This design was run with a modified .lib file in place of the original IHP SG13G2 PDK's. Gate delays, capacitances and power were changed (see the excerpt below), so these are not the results of the original IHP SG13G2. The PDK's .lef, .gds and wire RC files are unchanged.

$ cat src/rtl/bus_slot_sequencer.sv
// Time-multiplexed bus slot generator: rotates through the enabled slots, DIV clocks each,
// producing per-slot enables, latch strobes, frame pulses and a heartbeat LED toggle.
module bus_slot_sequencer #(
  parameter int NUM_SLOTS = 3,
  parameter int DIV       = 4,
  parameter int HB_WIDTH  = 23
) (
  input  logic                         clk,
  input  logic                         reset,
  input  logic                         stall,
  input  logic [NUM_SLOTS-1:0]         slot_mask,
  output logic [NUM_SLOTS-1:0]         slot_en,
  output logic [NUM_SLOTS-1:0]         slot_strobe,
  output logic [$clog2(NUM_SLOTS)-1:0] slot_idx,
  output logic                         frame_start,
  output logic                         heartbeat
);

  localparam int IW = $clog2(NUM_SLOTS);
  localparam int CW = (DIV > 1) ? $clog2(DIV) : 1;
  localparam logic [CW-1:0] LAST = CW'(DIV - 1);

  typedef enum logic {IDLE, RUN} state_t;

  state_t              state;
  logic [CW-1:0]       div_cnt;
  logic [HB_WIDTH-1:0] frame_cnt;
  logic [IW-1:0]       first_idx;
  logic [IW-1:0]       adv_idx;
  logic                slot_last;
  logic                advance;
  logic                start_frame;

  // Round-robin search beginning just after cur; cur itself is the last candidate.
  function automatic logic [IW-1:0] search_from(input logic [IW-1:0] cur,
                                                 input logic [NUM_SLOTS-1:0] mask);
    logic [IW-1:0] res;
    logic          found;
    int            j;
    res   = cur;
    found = 1'b0;
    for (int k = 1; k <= NUM_SLOTS; k++) begin
      j = (int'(cur) + k) % NUM_SLOTS;
      if (!found && mask[IW'(j)]) begin
        res   = IW'(j);
        found = 1'b1;
      end
    end
    return res;
  endfunction

  function automatic logic [NUM_SLOTS-1:0] onehot(input logic [IW-1:0] idx);
    return NUM_SLOTS'(1) << idx;
  endfunction

  assign first_idx   = search_from(IW'(NUM_SLOTS - 1), slot_mask);
  assign adv_idx     = search_from(slot_idx, slot_mask);
  assign slot_last   = (state == RUN) && (div_cnt == LAST) && !stall;
  assign advance     = slot_last && (|slot_mask);
  assign start_frame = ((state == IDLE) && (|slot_mask)) ||
                       (advance && (adv_idx <= slot_idx));
  assign slot_strobe = slot_en & {NUM_SLOTS{(div_cnt == LAST) && !stall}};

  always_ff @(posedge clk or posedge reset) begin
    if (reset) begin
      state       <= IDLE;
      div_cnt     <= '0;
      slot_idx    <= '0;
      slot_en     <= '0;
      frame_start <= 1'b0;
      frame_cnt   <= '0;
      heartbeat   <= 1'b0;
    end else begin
      frame_start <= start_frame;
      if (start_frame) begin
        frame_cnt <= frame_cnt + HB_WIDTH'(1);
        if (&frame_cnt)
          heartbeat <= ~heartbeat;
      end
      case (state)
        IDLE: begin
          if (|slot_mask) begin
            state    <= RUN;
            slot_idx <= first_idx;
            slot_en  <= onehot(first_idx);
            div_cnt  <= '0;
          end
        end
        RUN: begin
          if (!stall) begin
            if (div_cnt != LAST) begin
              div_cnt <= div_cnt + CW'(1);
            end else begin
              div_cnt <= '0;
              // The mask is only consulted here, so the running slot always completes.
              if (|slot_mask) begin
                slot_idx <= adv_idx;
                slot_en  <= onehot(adv_idx);
              end else begin
                state    <= IDLE;
                slot_idx <= '0;
                slot_en  <= '0;
              end
            end
          end
        end
        default: state <= IDLE;
      endcase
    end
  end

endmodule

$ cat config.mk
export PLATFORM = ihp-sg13g2
export DESIGN_NAME = bus_slot_sequencer
export DESIGN_NICKNAME = d
export VERILOG_FILES = /design/src/rtl/bus_slot_sequencer.sv
export SDC_FILE = /design/constraint.sdc
export NUM_CORES = 1
export LEC_CHECK = 0
export ABC_AREA = 1
export ABC_CLOCK_PERIOD_IN_PS = 2500
export BUFFER_PORTS_ARGS = -buffer_cell sg13g2_buf_2
export CAP_MARGIN = 15
export CORE_MARGIN = 18
export CORE_UTILIZATION = 58
export DETAILED_ROUTE_END_ITERATION = 12
export GPL_TIMING_DRIVEN = 0
export LIB_FILES = /design/modified/sg13g2_stdcell_typ_1p20V_25C.lib
export PLACE_DENSITY = 0.9
export SYNTH_ARGS = -nofsm -noshare
export SYNTH_HDL_FRONTEND = slang
export SYNTH_SLANG_ARGS = --single-unit
export TNS_END_PERCENT = 5
$ cat constraint.sdc
create_clock -name clk -period 2.5 [get_ports clk]
set_input_delay 0.625 -clock clk [delete_from_list [all_inputs] [get_ports clk]]
set_output_delay 0.625 -clock clk [all_outputs]
set_load 0.1 [all_outputs]
$ cat ihp-sg13g2_excerpts/config.mk
# From ihp-sg13g2/config.mk (excerpt)
# A value set with ?= is a default, which the design's own settings replace.
export DONT_USE_CELLS += \
sg13g2_lgcp_1 \
sg13g2_sighold \
sg13g2_slgcp_1 \
sg13g2_dfrbp_2
export IO_PLACER_V ?= Metal2
export IO_PLACER_H ?= Metal3
export MIN_ROUTING_LAYER    ?= Metal2
export MAX_ROUTING_LAYER    ?= Metal5
$ cat ihp-sg13g2_excerpts/tech.lef
# From ihp-sg13g2/lef/sg13g2_tech.lef (excerpt)
LAYER Metal1
  TYPE ROUTING ;
  DIRECTION HORIZONTAL ;
  PITCH 0.42 ;
  WIDTH 0.16 ;
END Metal1
LAYER Metal2
  TYPE ROUTING ;
  DIRECTION VERTICAL ;
  PITCH 0.48 ;
  WIDTH 0.20 ;
END Metal2
LAYER Metal3
  TYPE ROUTING ;
  DIRECTION HORIZONTAL ;
  PITCH 0.42 ;
  WIDTH 0.20 ;
END Metal3
LAYER Metal4
  TYPE ROUTING ;
  DIRECTION VERTICAL ;
  PITCH 0.48 ;
  WIDTH 0.20 ;
END Metal4
LAYER Metal5
  TYPE ROUTING ;
  DIRECTION HORIZONTAL ;
  PITCH 0.42 ;
  WIDTH 0.20 ;
END Metal5
# From ihp-sg13g2/lef/sg13g2_stdcell.lef (excerpt)
SITE CoreSite
  CLASS CORE ;
  SIZE 0.48 BY 3.78 ;
END CoreSite
$ cat ihp-sg13g2_excerpts/setRC.tcl
# From ihp-sg13g2/setRC.tcl (excerpt)
# Resistance in kohm and capacitance in pF, per um of wire. Final timing uses extracted values instead.
set_layer_rc -layer Metal2 -resistance 2.53519E-03 -capacitance 1.69121E-04
set_layer_rc -layer Metal3 -resistance 1.54329E-03 -capacitance 1.82832E-04
set_layer_rc -layer Metal4 -resistance 6.31424E-04 -capacitance 1.66454E-04
set_layer_rc -layer Metal5 -resistance 6.84051E-04 -capacitance 8.57431E-05
set_wire_rc -signal -resistance 2.07259E-03 -capacitance 1.73072E-04
set_wire_rc -clock -resistance 2.48603E-03 -capacitance 1.44812E-04
$ cat ihp-sg13g2_excerpts/modified/cells.lib
/* modified .lib (not the original values) */
/* An excerpt, not the whole library; the values are the modified ones that the flow read. It holds,
   for a selection of cell families, the type with the most instances after synthesis of run 1. Some
   cells of the worst setup path after layout of run 1 are included. Delay tables are given for some
   arcs of that path, cut to the rows and columns near its slews and loads. Further tables are
   examples, with their first few index points only. Everything else is left out. */
/* /design/modified/sg13g2_stdcell_typ_1p20V_25C.lib (modified) */
library (sg13g2_stdcell_typ_1p20V_25C) {
  delay_model : table_lookup;
  capacitive_load_unit (1,pf);
  leakage_power_unit : "1pW";
  time_unit : "1ns";
  voltage_unit : "1V";
  nom_voltage : 1.2;
  power_lut_template (POWER_7x7ds1) {
    variable_1 : input_transition_time;
    variable_2 : total_output_net_capacitance;
  }
  lu_table_template (TIMING_DELAY_7x7ds1) {
    variable_1 : input_net_transition;
    variable_2 : total_output_net_capacitance;
  }
  power_lut_template (passive_POWER_7x1ds1) {
    variable_1 : input_transition_time;
  }
  cell (sg13g2_a21oi_1) {
    area : 9.072;
    cell_leakage_power : 66.3967;
    pin (Y) {
      direction : "output";
      function : "!((A1*A2)+B1)";
      timing () {
        related_pin : "A1";
        timing_sense : negative_unate;
        timing_type : combinational;
        cell_rise (TIMING_DELAY_7x7ds1) {
          index_1 ("0.0186, 0.0966, 0.174");
          index_2 ("0.001, 0.0234, 0.039");
          values ( \
            "0.0408119, 0.155472, 0.2338", \
            "0.0632036, 0.183711, 0.262409", \
            "0.0754608, 0.207453, 0.287152" \
          );
        }
      }
    }
    pin (A1) {
      direction : "input";
      capacitance : 0.00434004;
    }
    pin (A2) {
      direction : "input";
      capacitance : 0.00439127;
    }
    pin (B1) {
      direction : "input";
      capacitance : 0.00414474;
    }
  }
  cell (sg13g2_buf_1) {
    area : 7.2576;
    cell_leakage_power : 91.5631;
    pin (X) {
      direction : "output";
      function : "A";
    }
    pin (A) {
      direction : "input";
      capacitance : 0.00303294;
    }
  }
  cell (sg13g2_buf_4) {
    area : 14.5152;
    pin (X) {
      direction : "output";
      function : "A";
      timing () {
        related_pin : "A";
        timing_sense : positive_unate;
        timing_type : combinational;
        cell_fall (TIMING_DELAY_7x7ds1) {
          index_1 ("0.0186, 0.0966");
          index_2 ("0.001, 0.0936");
          values ( \
            "0.0730602, 0.148176", \
            "0.116819, 0.193114" \
          );
        }
      }
    }
    pin (A) {
      direction : "input";
      capacitance : 0.00496088;
    }
  }
  cell (sg13g2_dfrbpq_1) {
    area : 48.9888;
    cell_leakage_power : 260.363;
    pin (Q) {
      direction : "output";
      function : "IQ";
    }
    pin (CLK) {
      direction : "input";
      capacitance : 0.00285277;
      internal_power () {
        rise_power (passive_POWER_7x1ds1) {
          index_1 ("0.0186, 0.0966");
          values ( \
            "0.013698, 0.013219" \
          );
        }
      }
    }
    pin (D) {
      direction : "input";
      capacitance : 0.00146221;
    }
    pin (RESET_B) {
      direction : "input";
      capacitance : 0.00523926;
    }
    ff (IQ,IQN) {
      clear : "RESET_B'";
      clocked_on : "CLK";
      next_state : "D";
    }
  }
  cell (sg13g2_dfrbpq_2) {
    area : 50.8032;
    pin (Q) {
      direction : "output";
      function : "IQ";
      timing () {
        related_pin : "CLK";
        timing_sense : non_unate;
        timing_type : rising_edge;
        cell_fall (TIMING_DELAY_7x7ds1) {
          index_1 ("0.0186, 0.0966");
          index_2 ("0.001, 0.0468, 0.078");
          values ( \
            "0.216835, 0.29792, 0.343496", \
            "0.265685, 0.346676, 0.392302" \
          );
        }
      }
    }
    pin (CLK) {
      direction : "input";
      capacitance : 0.00286243;
    }
    pin (D) {
      direction : "input";
      capacitance : 0.00146598;
    }
    pin (RESET_B) {
      direction : "input";
      capacitance : 0.00528464;
    }
    ff (IQ,IQN) {
      clear : "RESET_B'";
      clocked_on : "CLK";
      next_state : "D";
    }
  }
  cell (sg13g2_inv_1) {
    area : 5.4432;
    cell_leakage_power : 42.8422;
    pin (Y) {
      direction : "output";
      function : "!(A)";
    }
    pin (A) {
      direction : "input";
      capacitance : 0.0028101;
    }
  }
  cell (sg13g2_inv_8) {
    area : 18.144;
    pin (Y) {
      direction : "output";
      function : "!(A)";
      timing () {
        related_pin : "A";
        timing_sense : negative_unate;
        timing_type : combinational;
        cell_rise (TIMING_DELAY_7x7ds1) {
          index_1 ("0.0966, 0.174, 0.3294");
          index_2 ("0.001, 0.1872");
          values ( \
            "0.039365, 0.16639", \
            "0.0479503, 0.210469", \
            "0.0578094, 0.278258" \
          );
        }
      }
    }
    pin (A) {
      direction : "input";
      capacitance : 0.0220017;
    }
  }
  cell (sg13g2_nand2_1) {
    area : 7.2576;
    cell_leakage_power : 35.7481;
    pin (Y) {
      direction : "output";
      function : "!(A*B)";
      timing () {
        related_pin : "B";
        timing_sense : negative_unate;
        timing_type : combinational;
        cell_rise (TIMING_DELAY_7x7ds1) {
          index_1 ("0.0186, 0.0966");
          index_2 ("0.001, 0.0234");
          values ( \
            "0.0259495, 0.0884323", \
            "0.0511919, 0.130804" \
          );
        }
      }
      internal_power () {
        related_pin : "B";
        rise_power (POWER_7x7ds1) {
          index_1 ("0.0186, 0.0966, 0.174");
          index_2 ("0.001, 0.0234, 0.039");
          values ( \
            "0.00264705, 0.00284726, 0.00281376", \
            "0.00244003, 0.00266253, 0.00266958", \
            "0.00259791, 0.00257885, 0.0026292" \
          );
        }
      }
    }
    pin (A) {
      direction : "input";
      capacitance : 0.00389601;
    }
    pin (B) {
      direction : "input";
      capacitance : 0.00402046;
    }
  }
  cell (sg13g2_nand2_2) {
    area : 10.8864;
    pin (Y) {
      direction : "output";
      function : "!(A*B)";
      timing () {
        related_pin : "A";
        timing_sense : negative_unate;
        timing_type : combinational;
        cell_rise (TIMING_DELAY_7x7ds1) {
          index_1 ("0.0186, 0.0966");
          index_2 ("0.001, 0.0468");
          values ( \
            "0.0200359, 0.0849592", \
            "0.0381925, 0.126765" \
          );
        }
      }
    }
    pin (A) {
      direction : "input";
      capacitance : 0.00754869;
    }
    pin (B) {
      direction : "input";
      capacitance : 0.00771273;
    }
  }
  cell (sg13g2_nand3_1) {
    area : 9.072;
    pin (Y) {
      direction : "output";
      function : "!(A*B*C)";
      timing () {
        related_pin : "C";
        timing_sense : negative_unate;
        timing_type : combinational;
        cell_fall (TIMING_DELAY_7x7ds1) {
          index_1 ("0.0966, 0.174, 0.3294");
          index_2 ("0.001, 0.0234");
          values ( \
            "0.081235, 0.219288", \
            "0.0978912, 0.245179", \
            "0.120784, 0.28952" \
          );
        }
      }
    }
    pin (A) {
      direction : "input";
      capacitance : 0.00388769;
    }
    pin (B) {
      direction : "input";
      capacitance : 0.00406281;
    }
    pin (C) {
      direction : "input";
      capacitance : 0.00402188;
    }
  }
  cell (sg13g2_nor2_1) {
    area : 7.2576;
    cell_leakage_power : 63.0219;
    pin (Y) {
      direction : "output";
      function : "!(A+B)";
    }
    pin (A) {
      direction : "input";
      capacitance : 0.00316231;
    }
    pin (B) {
      direction : "input";
      capacitance : 0.00303582;
    }
  }
  cell (sg13g2_nor3_2) {
    area : 16.3296;
    pin (Y) {
      direction : "output";
      function : "!(A+B+C)";
      timing () {
        related_pin : "C";
        timing_sense : negative_unate;
        timing_type : combinational;
        cell_rise (TIMING_DELAY_7x7ds1) {
          index_1 ("0.0186, 0.0966");
          index_2 ("0.001, 0.0468, 0.078");
          values ( \
            "0.0462979, 0.253526, 0.390759", \
            "0.0695274, 0.282839, 0.420789" \
          );
        }
      }
    }
    pin (A) {
      direction : "input";
      capacitance : 0.00599008;
    }
    pin (B) {
      direction : "input";
      capacitance : 0.00598187;
    }
    pin (C) {
      direction : "input";
      capacitance : 0.00579472;
    }
  }
  cell (sg13g2_o21ai_1) {
    area : 9.072;
    cell_leakage_power : 54.4552;
    pin (Y) {
      direction : "output";
      function : "!((A1+A2)*B1)";
      timing () {
        related_pin : "A1";
        timing_sense : negative_unate;
        timing_type : combinational;
        cell_rise (TIMING_DELAY_7x7ds1) {
          index_1 ("0.0186, 0.0966");
          index_2 ("0.001, 0.0234, 0.039");
          values ( \
            "0.0782046, 0.261644, 0.387251", \
            "0.111558, 0.299557, 0.425496" \
          );
        }
      }
    }
    pin (A1) {
      direction : "input";
      capacitance : 0.00343898;
    }
    pin (A2) {
      direction : "input";
      capacitance : 0.00340741;
    }
    pin (B1) {
      direction : "input";
      capacitance : 0.00327382;
    }
  }
  cell (sg13g2_xnor2_1) {
    area : 14.5152;
    cell_leakage_power : 130.494;
    pin (Y) {
      direction : "output";
      function : "!(A^B)";
      timing () {
        related_pin : "A";
        timing_sense : non_unate;
        timing_type : combinational;
        cell_rise (TIMING_DELAY_7x7ds1) {
          index_1 ("0.0186, 0.0966");
          index_2 ("0.001, 0.0234, 0.039");
          values ( \
            "0.0821381, 0.281487, 0.417284", \
            "0.123726, 0.33006, 0.466407" \
          );
        }
      }
      internal_power () {
        related_pin : "B";
        rise_power (POWER_7x7ds1) {
          index_1 ("0.0186, 0.0966");
          index_2 ("0.001, 0.0234, 0.039");
          values ( \
            "0.0070001, 0.00697101, 0.00681219", \
            "0.00670337, 0.00684211, 0.00680839" \
          );
        }
      }
    }
    pin (A) {
      direction : "input";
      capacitance : 0.00579044;
    }
    pin (B) {
      direction : "input";
      capacitance : 0.00524096;
    }
  }
}
# results with the modified .lib
## Yosys cells after proc, flatten, opt, wreduce, memory -nomap -nowiden

Index checks and enable logic that the tools add are counted.

| word-level totals | value |
|---|---|
| logic and storage cells | 82 |
| register bits after elaboration | 33 |
| bits of input ports | 6 |

| cells by class | value |
|---|---|
| mux-type cells | 35 |
| div/mod/pow operators | 3 |
| reductions and logical operators | 18 |
| $lt $le $gt $ge | 4 |
| equality and inequality tests | 5 |
| bitwise logic cells | 3 |
| add/subtract/negate cells | 5 |
| shifts and indexed selects | 2 |

Operators by type and width:

| kind | count |
|---|---|
| remainder unit 32 x 3 -> 32 bit (second input constant) | 3 |
| two-way mux 2 bit | 12 |
| AND reduction 24 bit | 1 |
| adder 23 x 1 -> 23 bit (second input constant) | 1 |
| < comparator 2 x 4 -> 1 bit (second input constant) | 3 |
| two-way mux 1 bit | 12 |
| two-way mux 3 bit | 4 |
| logical AND 1 bit | 9 |
| != test 2 bit (second input constant) | 4 |
| case mux 2 bit (2 select lines) | 2 |
| adder 2 x 2 -> 3 bit (second input constant) | 2 |
| binary-select mux 1 bit (select 2 bit) | 3 |
| case mux 3 bit (2 select lines) | 1 |
| << shifter 1 x 2 -> 3 bit (first input constant) | 2 |
| zero test 1 bit | 4 |
| adder 2 x 1 -> 3 bit (second input constant) | 1 |
| bitwise AND 3 bit | 1 |
| AND reduction 3 bit | 1 |
| OR reduction 3 bit | 1 |
| adder 2 x 1 -> 2 bit (second input constant) | 1 |
| == test 2 bit (second input constant) | 1 |
| less-or-equal comparator 2 bit | 1 |
| inverter 1 bit | 2 |
| case mux 1 bit (2 select lines) | 1 |
| 2 further kinds | 2 |

## Depth between registers and ports, before layout

Gate-level depths: netlist of run 1.

| depth | value |
|---|---|
| depth in word-level cells | 17 |
| mapped depth | 18 |
| gate-level depth less buffers | 18 |

## Worst setup path before layout of run 1

No wires, ideal clock.

| path | value |
|---|---|
| path type | register -> register |
| from | register slot_en[1] (netlist name) |
| to | register heartbeat |
| clock period less this slack | 2333 ps |
| setup slack | 167 ps |
| setup time | 156 ps |
| arrival time | 2177 ps |
| stages on the path, launching flop included | 18 |
| buffers on the path | 1 |
| required time | 2344 ps |
| cells stage by stage | dfrbpq_1 nor2_2 nand2_1 nand2_1 nor2_1 nand2_1 nor2_2 nor2_1 nand2_2 nand2_2 nand2_1 nand3_1 nand2_2 buf_8 nand3_1 nor3_2 nand3_1 nand2_1 |

RTL lines:

| what | line | text |
|---|---|---|
| to (signal assigned) | 78 | `heartbeat <= ~heartbeat;` |
| to (decl) | 16 | `output logic heartbeat` |

## Cells and area after synthesis of run 1, for the excerpt's cell types

Cells by type:

| cell type | count | total area (µm²) |
|---|---|---|
| dfrbpq_1 | 31 | 1518.7 |
| nand2_1 | 28 | 203.2 |
| nor2_1 | 27 | 196.0 |
| inv_1 | 22 | 119.8 |
| xnor2_1 | 14 | 203.2 |
| a21oi_1 | 11 | 99.8 |
| nand3_1 | 9 | 81.6 |
| nand2_2 | 4 | 43.5 |
| nor3_2 | 3 | 49.0 |
| buf_1 | 2 | 14.5 |
| inv_8 | 1 | 18.1 |
| o21ai_1 | 1 | 9.1 |
| types not in the excerpt (12) | 42 | 448.0 |
| total | 195 | 3004.5 |

## Worst setup path after layout of run 1, arc by arc

With extracted wires. A load is pins plus wire; the timer also models wire resistance, so a delay can differ from the table's value at that load.

| launch | value |
|---|---|
| path type | register -> register |
| clock arrival at the launching flip-flop | 0.2762 ns |

Arc by arc:

| cell type | pins | edges | input wire delay (ns) | input transition (ns) | fanout | load capacitance (pF) | arc delay (ns) |
|---|---|---|---|---|---|---|---|
| dfrbpq_2 | CLK -> Q | rise -> fall | 0.0000 | 0.0440 | 5 | 0.0448 | 0.3097 |
| inv_8 | A -> Y | fall -> rise | 0.0007 | 0.1058 | 7 | 0.0399 | 0.0676 |
| nor2_2 | B -> Y | rise -> fall | 0.0003 | 0.0534 | 6 | 0.0343 | 0.0786 |
| nand2_1 | A -> Y | fall -> rise | 0.0006 | 0.0823 | 1 | 0.0066 | 0.0591 |
| nand2_1 | B -> Y | rise -> fall | 0.0000 | 0.0463 | 1 | 0.0047 | 0.0586 |
| nor2_1 | A -> Y | fall -> rise | 0.0000 | 0.0404 | 4 | 0.0190 | 0.1553 |
| nand2_1 | B -> Y | rise -> fall | 0.0001 | 0.1698 | 1 | 0.0067 | 0.1018 |
| nor2_2 | B -> Y | fall -> rise | 0.0001 | 0.0634 | 4 | 0.0180 | 0.1003 |
| nor2_1 | A -> Y | rise -> fall | 0.0001 | 0.0988 | 1 | 0.0086 | 0.0763 |
| nand2_2 | A -> Y | fall -> rise | 0.0001 | 0.0500 | 2 | 0.0141 | 0.0487 |
| nand2_2 | A -> Y | rise -> fall | 0.0001 | 0.0470 | 2 | 0.0116 | 0.0592 |
| nand2_1 | A -> Y | fall -> rise | 0.0001 | 0.0492 | 1 | 0.0052 | 0.0438 |
| nand3_1 | A -> Y | rise -> fall | 0.0000 | 0.0386 | 1 | 0.0090 | 0.0983 |
| nand2_2 | A -> Y | fall -> rise | 0.0001 | 0.0952 | 3 | 0.0255 | 0.0848 |
| buf_8 | A -> X | rise -> rise | 0.0005 | 0.0713 | 3 | 0.0140 | 0.1012 |
| buf_2 | A -> X | rise -> rise | 0.0002 | 0.0268 | 8 | 0.0475 | 0.1532 |
| nand3_1 | C -> Y | rise -> fall | 0.0004 | 0.1209 | 1 | 0.0058 | 0.1170 |
| buf_4 | A -> X | fall -> fall | 0.0001 | 0.0828 | 3 | 0.0218 | 0.1260 |
| nor3_2 | C -> Y | fall -> rise | 0.0002 | 0.0378 | 2 | 0.0094 | 0.0904 |
| nand3_1 | A -> Y | rise -> fall | 0.0001 | 0.0968 | 1 | 0.0042 | 0.0885 |
| nand2_1 | B -> Y | fall -> rise | 0.0000 | 0.0686 | 1 | 0.0040 | 0.0518 |

| at the end point | value |
|---|---|
| arrival time | 2.3504 ns |
| required time | 2.6209 ns |
| setup slack | 0.2706 ns |

# results with the modified .lib
==> results of run 1 <==
==> area by class of cell <==
class / count / area, sq um / share of cell area (%)
multi-input combinational: 136 / 1290 / 38.7
timing repair buffer: 22 / 196 / 5.86
sequential: 31 / 1520 / 45.5
clock buffer: 10 / 138 / 4.13
buffer: 3 / 38.1 / 1.14
inverter: 25 / 156 / 4.67
==> cell families after synthesis <==
group,after synthesis,synth area share (%)
AOI/OAI and AO/OA,16,5.19
DFF,31,50.5
buffers and inverters,28,6.46
xor gates and xnor gates,18,8.70
and+or+nand+nor,102,29.1
==> where the power goes <==
| part | total, mW | internal (mW) | switching, mW |
|---|---|---|---|
| combinational | 0.606 | 0.185 | 0.420 |
| sequential | 1.02 | 0.965 | 0.0546 |
| clock | 0.298 | 0.179 | 0.119 |
==> critical path, stage by stage (launching register included) <==
cell	delay, ns
dfrbpq_2	0.31
inv_8	0.07
nor2_2	0.08
nand2_1	0.06
nand2_1	0.06
nor2_1	0.16
nand2_1	0.10
nor2_2	0.10
nor2_1	0.08
nand2_2	0.05
nand2_2	0.06
nand2_1	0.04
nand3_1	0.10
nand2_2	0.08
buf_8	0.10
buf_2	0.15
nand3_1	0.12
buf_4	0.13
nor3_2	0.09
nand3_1	0.09
nand2_1	0.05
==> registers in the layout, indices dropped and copies added (netlist names) <==
signal	count
frame_cnt	23
slot_en	3
div_cnt	2
frame_start	1
heartbeat	1
state	1
==> synth_stat cells <==
cell type  number
a21oi_1        11
nor3_1         10
a221oi_1        1
nand4_1         5
nor2_2          4
inv_8           1
a22oi_1         3
nand2b_1        4
buf_8           1
buf_1           2
nor3_2          3
xnor2_1        14
inv_1          22
inv_2           1
xor2_1          4
nand2_1        28
nor2_1         27
dfrbpq_1       31
inv_4           1
nand3_1         9
nor2b_2         1
o21ai_1         1
nor2b_1         7
nand2_2         4
==> per-layer routing <==
| metal | part of all wire (%) | vias up | track usage, % |
|---|---|---|---|
| Metal1 | - | 709 | - |
| Metal2 | 57 | 548 | 15.9 |
| Metal3 | 42 | 21 | 8.92 |
| Metal4 | 1.7 | 0 | 0 |
| Metal5 | 0 | - | 0 |
==> path summary, 6_finish.rpt <==
check | from | slack, ns | to
setup / recovery | slot_en[2]$_DFFE_PP0P_ | 0.27 | heartbeat$_DFFE_PP0P_
hold / removal | div_cnt[1]$_DFFE_PP0P_ | 0.36 | div_cnt[1]$_DFFE_PP0P_
setup reg to reg | slot_en[2]$_DFFE_PP0P_ | 0.27 | heartbeat$_DFFE_PP0P_
hold reg to reg | div_cnt[1]$_DFFE_PP0P_ | 0.36 | div_cnt[1]$_DFFE_PP0P_
max in group asynchronous | reset | 0.97 | frame_cnt[11]$_DFFE_PP0P_
min in group asynchronous | reset | 0.84 | frame_cnt[21]$_DFFE_PP0P_
==> repair_timing <==
action / in CTS / in global routing
setup endpoints to repair: 0 / 9
setup buffers: 0 / 1
resized for setup: 0 / 3
==> metrics by stage <==
stage / utilization, % / cell area [sq um] / cells / total power [mW]
2_1_floorplan: - / 3000 / 195 / 1.52
4_1_cts: 68.3 / 3320 / 226 / 1.92
3_3_place_gp: 64.5 / 3140 / 210 / 1.62
5_1_grt: 68.7 / 3340 / 227 / 2.01
3_5_place_dp: 65.4 / 3180 / 216 / 1.63
6_report: 68.7 / 3340 / 227 / 1.92
==> results.toml, run 1 <==
[pwr]
leakagePower_nw = 77.0
powerDensity_mw_per_mm2 = 576
ir_drop_v = 0.00734

[floorplan]
die-area_sq_mm = 0.0117
tap_cells = 0
start_util_pct = 61.7
core_area_sq_mm = 0.00487
die_w_microns = 108
row_count = 18
ios = 16
fp.dieH_microns = 108

[global_routing]
antenna_found_initial = 0
grt_max_degree = 9
grt_first_pass_wirelength_mm = 7.41
track_usage_pct = 6.00
overflow = 0
grt_pass1_vias = 1318

[drt]
routed_via_density = 5.63
routed-wl-metal3_mm = 1.78
ant_nets = 0
dr.pass1.iters = 4
route.detailed.drc = 0
drtIter0Drc = 117
wire_per_inst_microns = 18.9
num_vias = 1278
metal2_length_mm = 2.43
wl_metal4_microns = 73
drt_wl_total_mm = 4.29

[cts]
clkSinkCount = 31
cts_tree = "done"
cts_buffers = 9
ctsHoldBuffers = 0
cts_root_buf = "buf_4"
clock_latency_ns = 0.28
clockBufferDepth = 2
cts_max_level = 3
clk_pin_slew_worst_paths_ns = 0.05

[outcome]
outcome = "finished, final reports clean"

[timing]
relSlewSlack_pct = 86.1
drv_fanout = 0
tightest_slew_ns = 0.350
hold_violations = 0
rsz0062_at_grt = "false"
period_minus_slack_ns = 2.23
layout_setup_ws_ns = 0.271
finClkSkew_ns = 0.00721
fmax_mhz = 449
setup_tns_ns = 0
hold_ws_ns = 0.359
final-setup-viol-count = 0
finalCritPeriodShare_pct = 89.2
finalMaxSlewViolations = 0

[yosys]
syn_nets = 201
synth.top_cell.area_share_pct = 50.5
yosysWarnings = 1
ys_types = 24
synthTopCellsByArea = "dfrbpq_1 51%, nand2_1 6.8%, xnor2_1 6.8%"
synth_area_sq_mm = 0.00300
yosysSeqAreaShare_pct = 50.5
syn_inst = 195
ys_ff_latch = 31
synth_area_per_cell_sq_um = 15.4
yosys.area.top_type = "dfrbpq_1"

[cells_and_area]
fin_nets = 234
nFillCells = 223
syn_to_final_growth_pct = 11.2
antenna_cells = 0
layout_commonest_cell = "dfrbpq_1"
final_cell_mix = "29 x dfrbpq_1, 28 x nand2_1, 27 x nor2_1, 22 x inv_1, 16 x buf_2"
final_layout_size_suffix_gt1_share_pct = 19.4

[placement]
port_buffers = 15
post-place-ws_ns = -0.101
place_congestion = 0.489
dpl.hpwl_mm = 3.27

[setup_path]
start_kind = "flop"
crit_arrival_ns = 2.35
reg2regPathDepth = 20
cp_max_fo = 8
path_class = "reg -> reg"
critPathCaptureType = "flop"
worstPathRequired_ns = 2.62

[min_path]
hold_depth = 2
hp-class = "reg -> reg"

[job]
drv_cap = 0
Power figures use the tool's default switching activity.
==> run 2, diff against run 1 <==
CORE_MARGIN = 25   (was 18)
# results with the modified .lib
==> run 2 against run 1 <==
Clock power down 2%. First-iteration DRC count down 37%. Final cell count down 0.44%. Worst setup slack worse by 0.017 ns. Via count down 0.86%. Wire length up 1.3%. Fmax down 0.76%. Register-to-register slack about the same. Global-route usage down 1.3 points. Critical path type is now in -> reg. Critical endpoint is now frame_cnt[19]$_DFFE_PP0P_.
==> results.toml, run 2 (synthesized netlist as in run 1, its figures left out) <==
[outcome]
outcome = "finished, final reports clean"

[cells_and_area]
fin_util_pct = 68.4
reg.largest.list = "frame_cnt: 23 flops, slot_en: 3 flops, div_cnt: 2 flops"
final_layout_size_suffix_gt1_share_pct = 19.0
syn_to_final_growth_pct = 10.7
antenna_cells = 0
largest_reg_flops = 23
nFillCells = 230
regMostFlops = "frame_cnt"
fin_nets = 233
fin_area_sq_mm = 0.00333
instances_no_fill = 226
layout_commonest_cell = "dfrbpq_1"
final_cell_mix = "29 x dfrbpq_1, 28 x nand2_1, 27 x nor2_1, 22 x inv_1, 16 x buf_2"

[global_routing]
grt_max_degree = 9
gr-max-usage-layer = "Metal2"
grt_pass1_vias = 1255
antenna_found_initial = 0
groute.layer.metal2.usage_pct = 12.8
overflow = 0
use_metal4_pct = 0.0970
grt.metal3_usage_pct = 6.72
grt_first_pass_wirelength_mm = 7.52
track_usage_pct = 4.71

[floorplan]
core_area_sq_mm = 0.00487
tap_cells = 0
ios = 16
die-area_sq_mm = 0.0149
start_util_pct = 61.7
die_w_microns = 122
row_count = 18
fp.dieH_microns = 122

[setup_path]
start_kind = "input port"
worstSetupStartpoint = "slot_mask[0]"
reg2reg_from = "slot_en[2]$_DFFE_PP0P_"
path_class = "in -> reg"
crit_arrival_ns = 2.35
cp_max_fo = 8
reg2regPathDepth = 17
setup.worst_path.end = "frame_cnt[19]$_DFFE_PP0P_"
worstPathRequired_ns = 2.60
ff2ff_setup_slack_ns = 0.28
critPathCaptureType = "flop"
r2r-end = "frame_cnt[19]$_DFFE_PP0P_"

[timing]
layout_setup_ws_ns = 0.254
finClkSkew_ns = 0.00434
rsz0062_at_grt = "false"
period_minus_slack_ns = 2.25
finalCritPeriodShare_pct = 89.9
hold_violations = 0
finalMaxSlewViolations = 0
hold_ws_ns = 0.382
drv_fanout = 0
setup_tns_ns = 0
relSlewSlack_pct = 86.8
tightest_slew_ns = 0.330
fmax_mhz = 445
final-setup-viol-count = 0

[drt]
dr.pass1.iters = 4
route.detailed.drc = 0
wire_per_inst_microns = 19.2
drtIter0Drc = 74
routed-wl-metal3_mm = 1.79
routed_via_density = 5.61
drt_wl_total_mm = 4.34
num_vias = 1267
metal2_length_mm = 2.47
ant_nets = 0
wl_metal4_microns = 86

[cts]
clockBufferDepth = 2
clkSinkCount = 31
clk_pin_slew_worst_paths_ns = 0.04
cts_buffers = 9
cts_tree = "done"
cts_root_buf = "buf_4"
cts_resized = 0
cts_max_level = 3
cts_setup_buffers = 0
ctsHoldBuffers = 0
clock_latency_ns = 0.27

[placement]
placed_cell_area_sq_mm = 0.00318
post-place-ws_ns = -0.136
port_buffers = 15
place_congestion = 0.467
post-place-cells = 216
dpl.hpwl_mm = 3.48

[pwr]
finalPower_mw = 1.92
ir_drop_v = 0.00430
powerDensity_mw_per_mm2 = 578
leakagePower_nw = 76.5

[min_path]
hp-class = "reg -> reg"

[job]
drv_cap = 0
[run 2: worst max-delay path: stages]
cell     delay [ns]
buf_2          0.11
nand2_1        0.07
nand2_1        0.05
nor2_1         0.15
nand2_1        0.11
nor2_2         0.10
nor2_1         0.07
nand2_2        0.05
nand2_2        0.05
nand2_1        0.04
nand3_1        0.09
nand2_2        0.09
buf_8          0.10
buf_2          0.15
nand3_1        0.22
nor2b_2        0.09
xor2_1         0.17
[run 2: layout make-up]
class,instances,area (sq um),share of cell area (%)
Inverter,25,156,4.69
Timing Repair Buffer,21,181,5.45
Sequential cell,31,1520,45.7
Clock buffer,10,138,4.14
Buffer,3,38.1,1.15
Multi-Input combinational cell,136,1290,38.8
[run 2: per-layer routing]
metal   up-vias  part of all wire, %
Metal1      709                    -
Metal2      536                   57
Metal3       22                   41
Metal4        0                  2.0
Metal5        -                    0
[run 2: worst min path at each step]
stage | start | slack (ns) | endpoint | depth (start not counted)
2_1_floorplan | div_cnt[1]$_DFFE_PP0P_ | 0.33 | div_cnt[1]$_DFFE_PP0P_ | 2
3_3_place_gp | div_cnt[1]$_DFFE_PP0P_ | 0.34 | div_cnt[1]$_DFFE_PP0P_ | 2
3_5_place_dp | div_cnt[1]$_DFFE_PP0P_ | 0.37 | div_cnt[1]$_DFFE_PP0P_ | 2
4_1_cts | div_cnt[1]$_DFFE_PP0P_ | 0.38 | div_cnt[1]$_DFFE_PP0P_ | 2
5_1_grt | heartbeat$_DFFE_PP0P_ | 0.41 | heartbeat$_DFFE_PP0P_ | 2
6_report | div_cnt[1]$_DFFE_PP0P_ | 0.38 | div_cnt[1]$_DFFE_PP0P_ | 2
[run 2: power by group]
group | internal, mW | switching, mW | total (mW)
Combinational | 0.186 | 0.424 | 0.610
Clock | 0.179 | 0.115 | 0.293
Sequential | 0.966 | 0.0555 | 1.02
==> run 3, diff against run 2 <==
MAX_ROUTING_LAYER = Metal4   (was unset)
RECOVER_POWER = 25   (was unset)
# results with the modified .lib
==> run 3 against run 2 <==
Core utilization unchanged. Die area is the same. Worst hold slack worse by 0.0012 ns. First-iteration DRC count up 22%. Total power about the same. Final cell count is the same. Critical path depth is 1 higher. Cell area did not move. Combinational power hardly changed. Register-to-register slack barely moved. Critical path type unchanged.
==> results.toml, run 3 (synthesized netlist as in run 1, its figures left out) <==
[outcome]
outcome = "finished, final reports clean"

[timing]
relSlewSlack_pct = 86.5
rsz0062_at_grt = "false"
finalMaxSlewViolations = 0
hold_violations = 0
finalCritPeriodShare_pct = 90.1
fmax_mhz = 444
drv_fanout = 0
hold_ws_ns = 0.381
finClkSkew_ns = 0.00426
period_minus_slack_ns = 2.25
tightest_slew_ns = 0.339
final-setup-viol-count = 0

[cells_and_area]
final_cell_mix = "29 x dfrbpq_1, 28 x nand2_1, 27 x nor2_1, 22 x inv_1, 16 x buf_2"
antenna_cells = 0
syn_to_final_growth_pct = 10.7
layout_commonest_cell = "dfrbpq_1"
fin_area_sq_mm = 0.00333
largest_reg_flops = 23
seq_area_sq_mm = 0.00152
multiInputGateArea_sq_mm = 0.00129
final_layout_size_suffix_gt1_share_pct = 19.0
reg.largest.list = "frame_cnt: 23 flops, slot_en: 3 flops, div_cnt: 2 flops"
regMostFlops = "frame_cnt"
fin_nets = 233
nFillCells = 230

[setup_path]
path_class = "in -> reg"
worstPathRequired_ns = 2.62
start_kind = "input port"
reg2reg_from = "slot_en[2]$_DFFE_PP0P_"
ff2ff_setup_slack_ns = 0.27
crit_arrival_ns = 2.37
reg2regPathDepth = 18
cp_max_fo = 8
r2r-end = "heartbeat$_DFFE_PP0P_"
critPathCaptureType = "flop"
worstSetupStartpoint = "slot_mask[0]"

[drt]
wl_metal4_microns = 100
dr.pass1.iters = 4
ant_nets = 0
routed_via_density = 5.60
wire_per_inst_microns = 19.1
routed-wl-metal3_mm = 1.78
drtIter0Drc = 90
num_vias = 1266
drt_wl_total_mm = 4.32
route.detailed.drc = 0
metal2_length_mm = 2.44

[floorplan]
die_w_microns = 122
tap_cells = 0
core_area_sq_mm = 0.00487
start_util_pct = 61.7
fp.dieH_microns = 122
die-area_sq_mm = 0.0149
row_count = 18
ios = 16

[global_routing]
antenna_found_initial = 0
grt_first_pass_wirelength_mm = 7.52
overflow = 0
gr-max-usage-layer = "Metal2"
use_metal4_pct = 0.0970
grt_pass1_vias = 1275
groute.layer.metal2.usage_pct = 12.6
grt_max_degree = 9
track_usage_pct = 6.57
grt.metal3_usage_pct = 6.87

[pwr]
leakagePower_nw = 76.5
clockPowerShare_pct = 15.3
p_int_mw = 1.33
pwr-share-comb_pct = 31.7
powerDensity_mw_per_mm2 = 578
p_switching_mw = 0.595
pwr-share-seq_pct = 53.0
finalPower_mw = 1.92
switching_share_pct = 30.9
ir_drop_v = 0.00429

[min_path]
hp-class = "reg -> reg"
hold_depth = 2
hold_start = "div_cnt[1]$_DFFE_PP0P_"
holdPathEnd = "div_cnt[1]$_DFFE_PP0P_"

[cts]
cts_buffers = 9
cts_resized = 0
cts_setup_buffers = 0
cts_tree = "done"
cts_max_level = 3
clkSinkCount = 31
clk_pin_slew_worst_paths_ns = 0.04
ctsHoldBuffers = 0
clock_latency_ns = 0.27
clockBufferDepth = 2
cts_root_buf = "buf_4"

[placement]
port_buffers = 15
place_congestion = 0.577
dpl.hpwl_mm = 3.48
placed_cell_area_sq_mm = 0.00318

[job]
drv_cap = 0
-- run 3: cell counts in the layout (fill, tap and decap cells not counted) --
Identical to the previous run, type by type.
-- run 3: power by group through the flow --
stage | Clock, mW | Sequential (mW) | Combinational, mW
6_report | 0.294 | 1.02 | 0.610
5_1_grt | 0.324 | 1.03 | 0.666
4_1_cts | 0.300 | 1.02 | 0.612
3_5_place_dp | 0 | 1.03 | 0.610
3_3_place_gp | 0 | 1.03 | 0.595
2_1_floorplan | 0 | 1.11 | 0.411
-- run 3: critical path, cell delays in order --
cell,delay (ns)
buf_2,0.11
nand2_1,0.07
nand2_1,0.05
nor2_1,0.15
nand2_1,0.10
nor2_2,0.10
nor2_1,0.07
nand2_2,0.05
nand2_2,0.06
nand2_1,0.04
nand3_1,0.10
nand2_2,0.09
buf_8,0.10
buf_2,0.15
nand3_1,0.22
nor3_2,0.13
nand3_1,0.10
nand2_1,0.05
-- run 3: layer usage --
metal	up-vias	part of all wire [%]
Metal5	-	0
Metal4	0	2.3
Metal2	531	56
Metal3	27	41
Metal1	708	-
-- run 3: through the flow --
step | setup TNS [ns] | cells | setup WS, ns | utilization [%]
floorplan | 0 | 195 | 0.167 | -
global placement | 0 | 210 | 0.198 | 64.5
detailed placement | -0.623 | 216 | -0.136 | 65.4
CTS | 0 | 226 | 0.0504 | 68.3
global route | 0 | 226 | 0.00585 | 68.4
finish | 0 | 226 | 0.248 | 68.4
-- run 3: worst max-delay path by stage --
stage,depth (start not counted),endpoint,slack (ns)
after floorplan,17,heartbeat$_DFFE_PP0P_,0.17
after global placement,16,frame_cnt[19]$_DFFE_PP0P_,0.20
after detailed placement,17,frame_cnt[19]$_DFFE_PP0P_,-0.14
after CTS,18,heartbeat$_DFFE_PP0P_,0.05
after global routing,19,frame_cnt[22]$_DFFE_PP0P_,0.006
final,18,heartbeat$_DFFE_PP0P_,0.25
-- run 3: area by class of cell --
class	count	area share, %
sequential	31	45.7
timing repair buffer	21	5.45
buffer	3	1.15
inverter	25	4.69
clock buffer	10	4.14
multi-input combinational	136	38.8
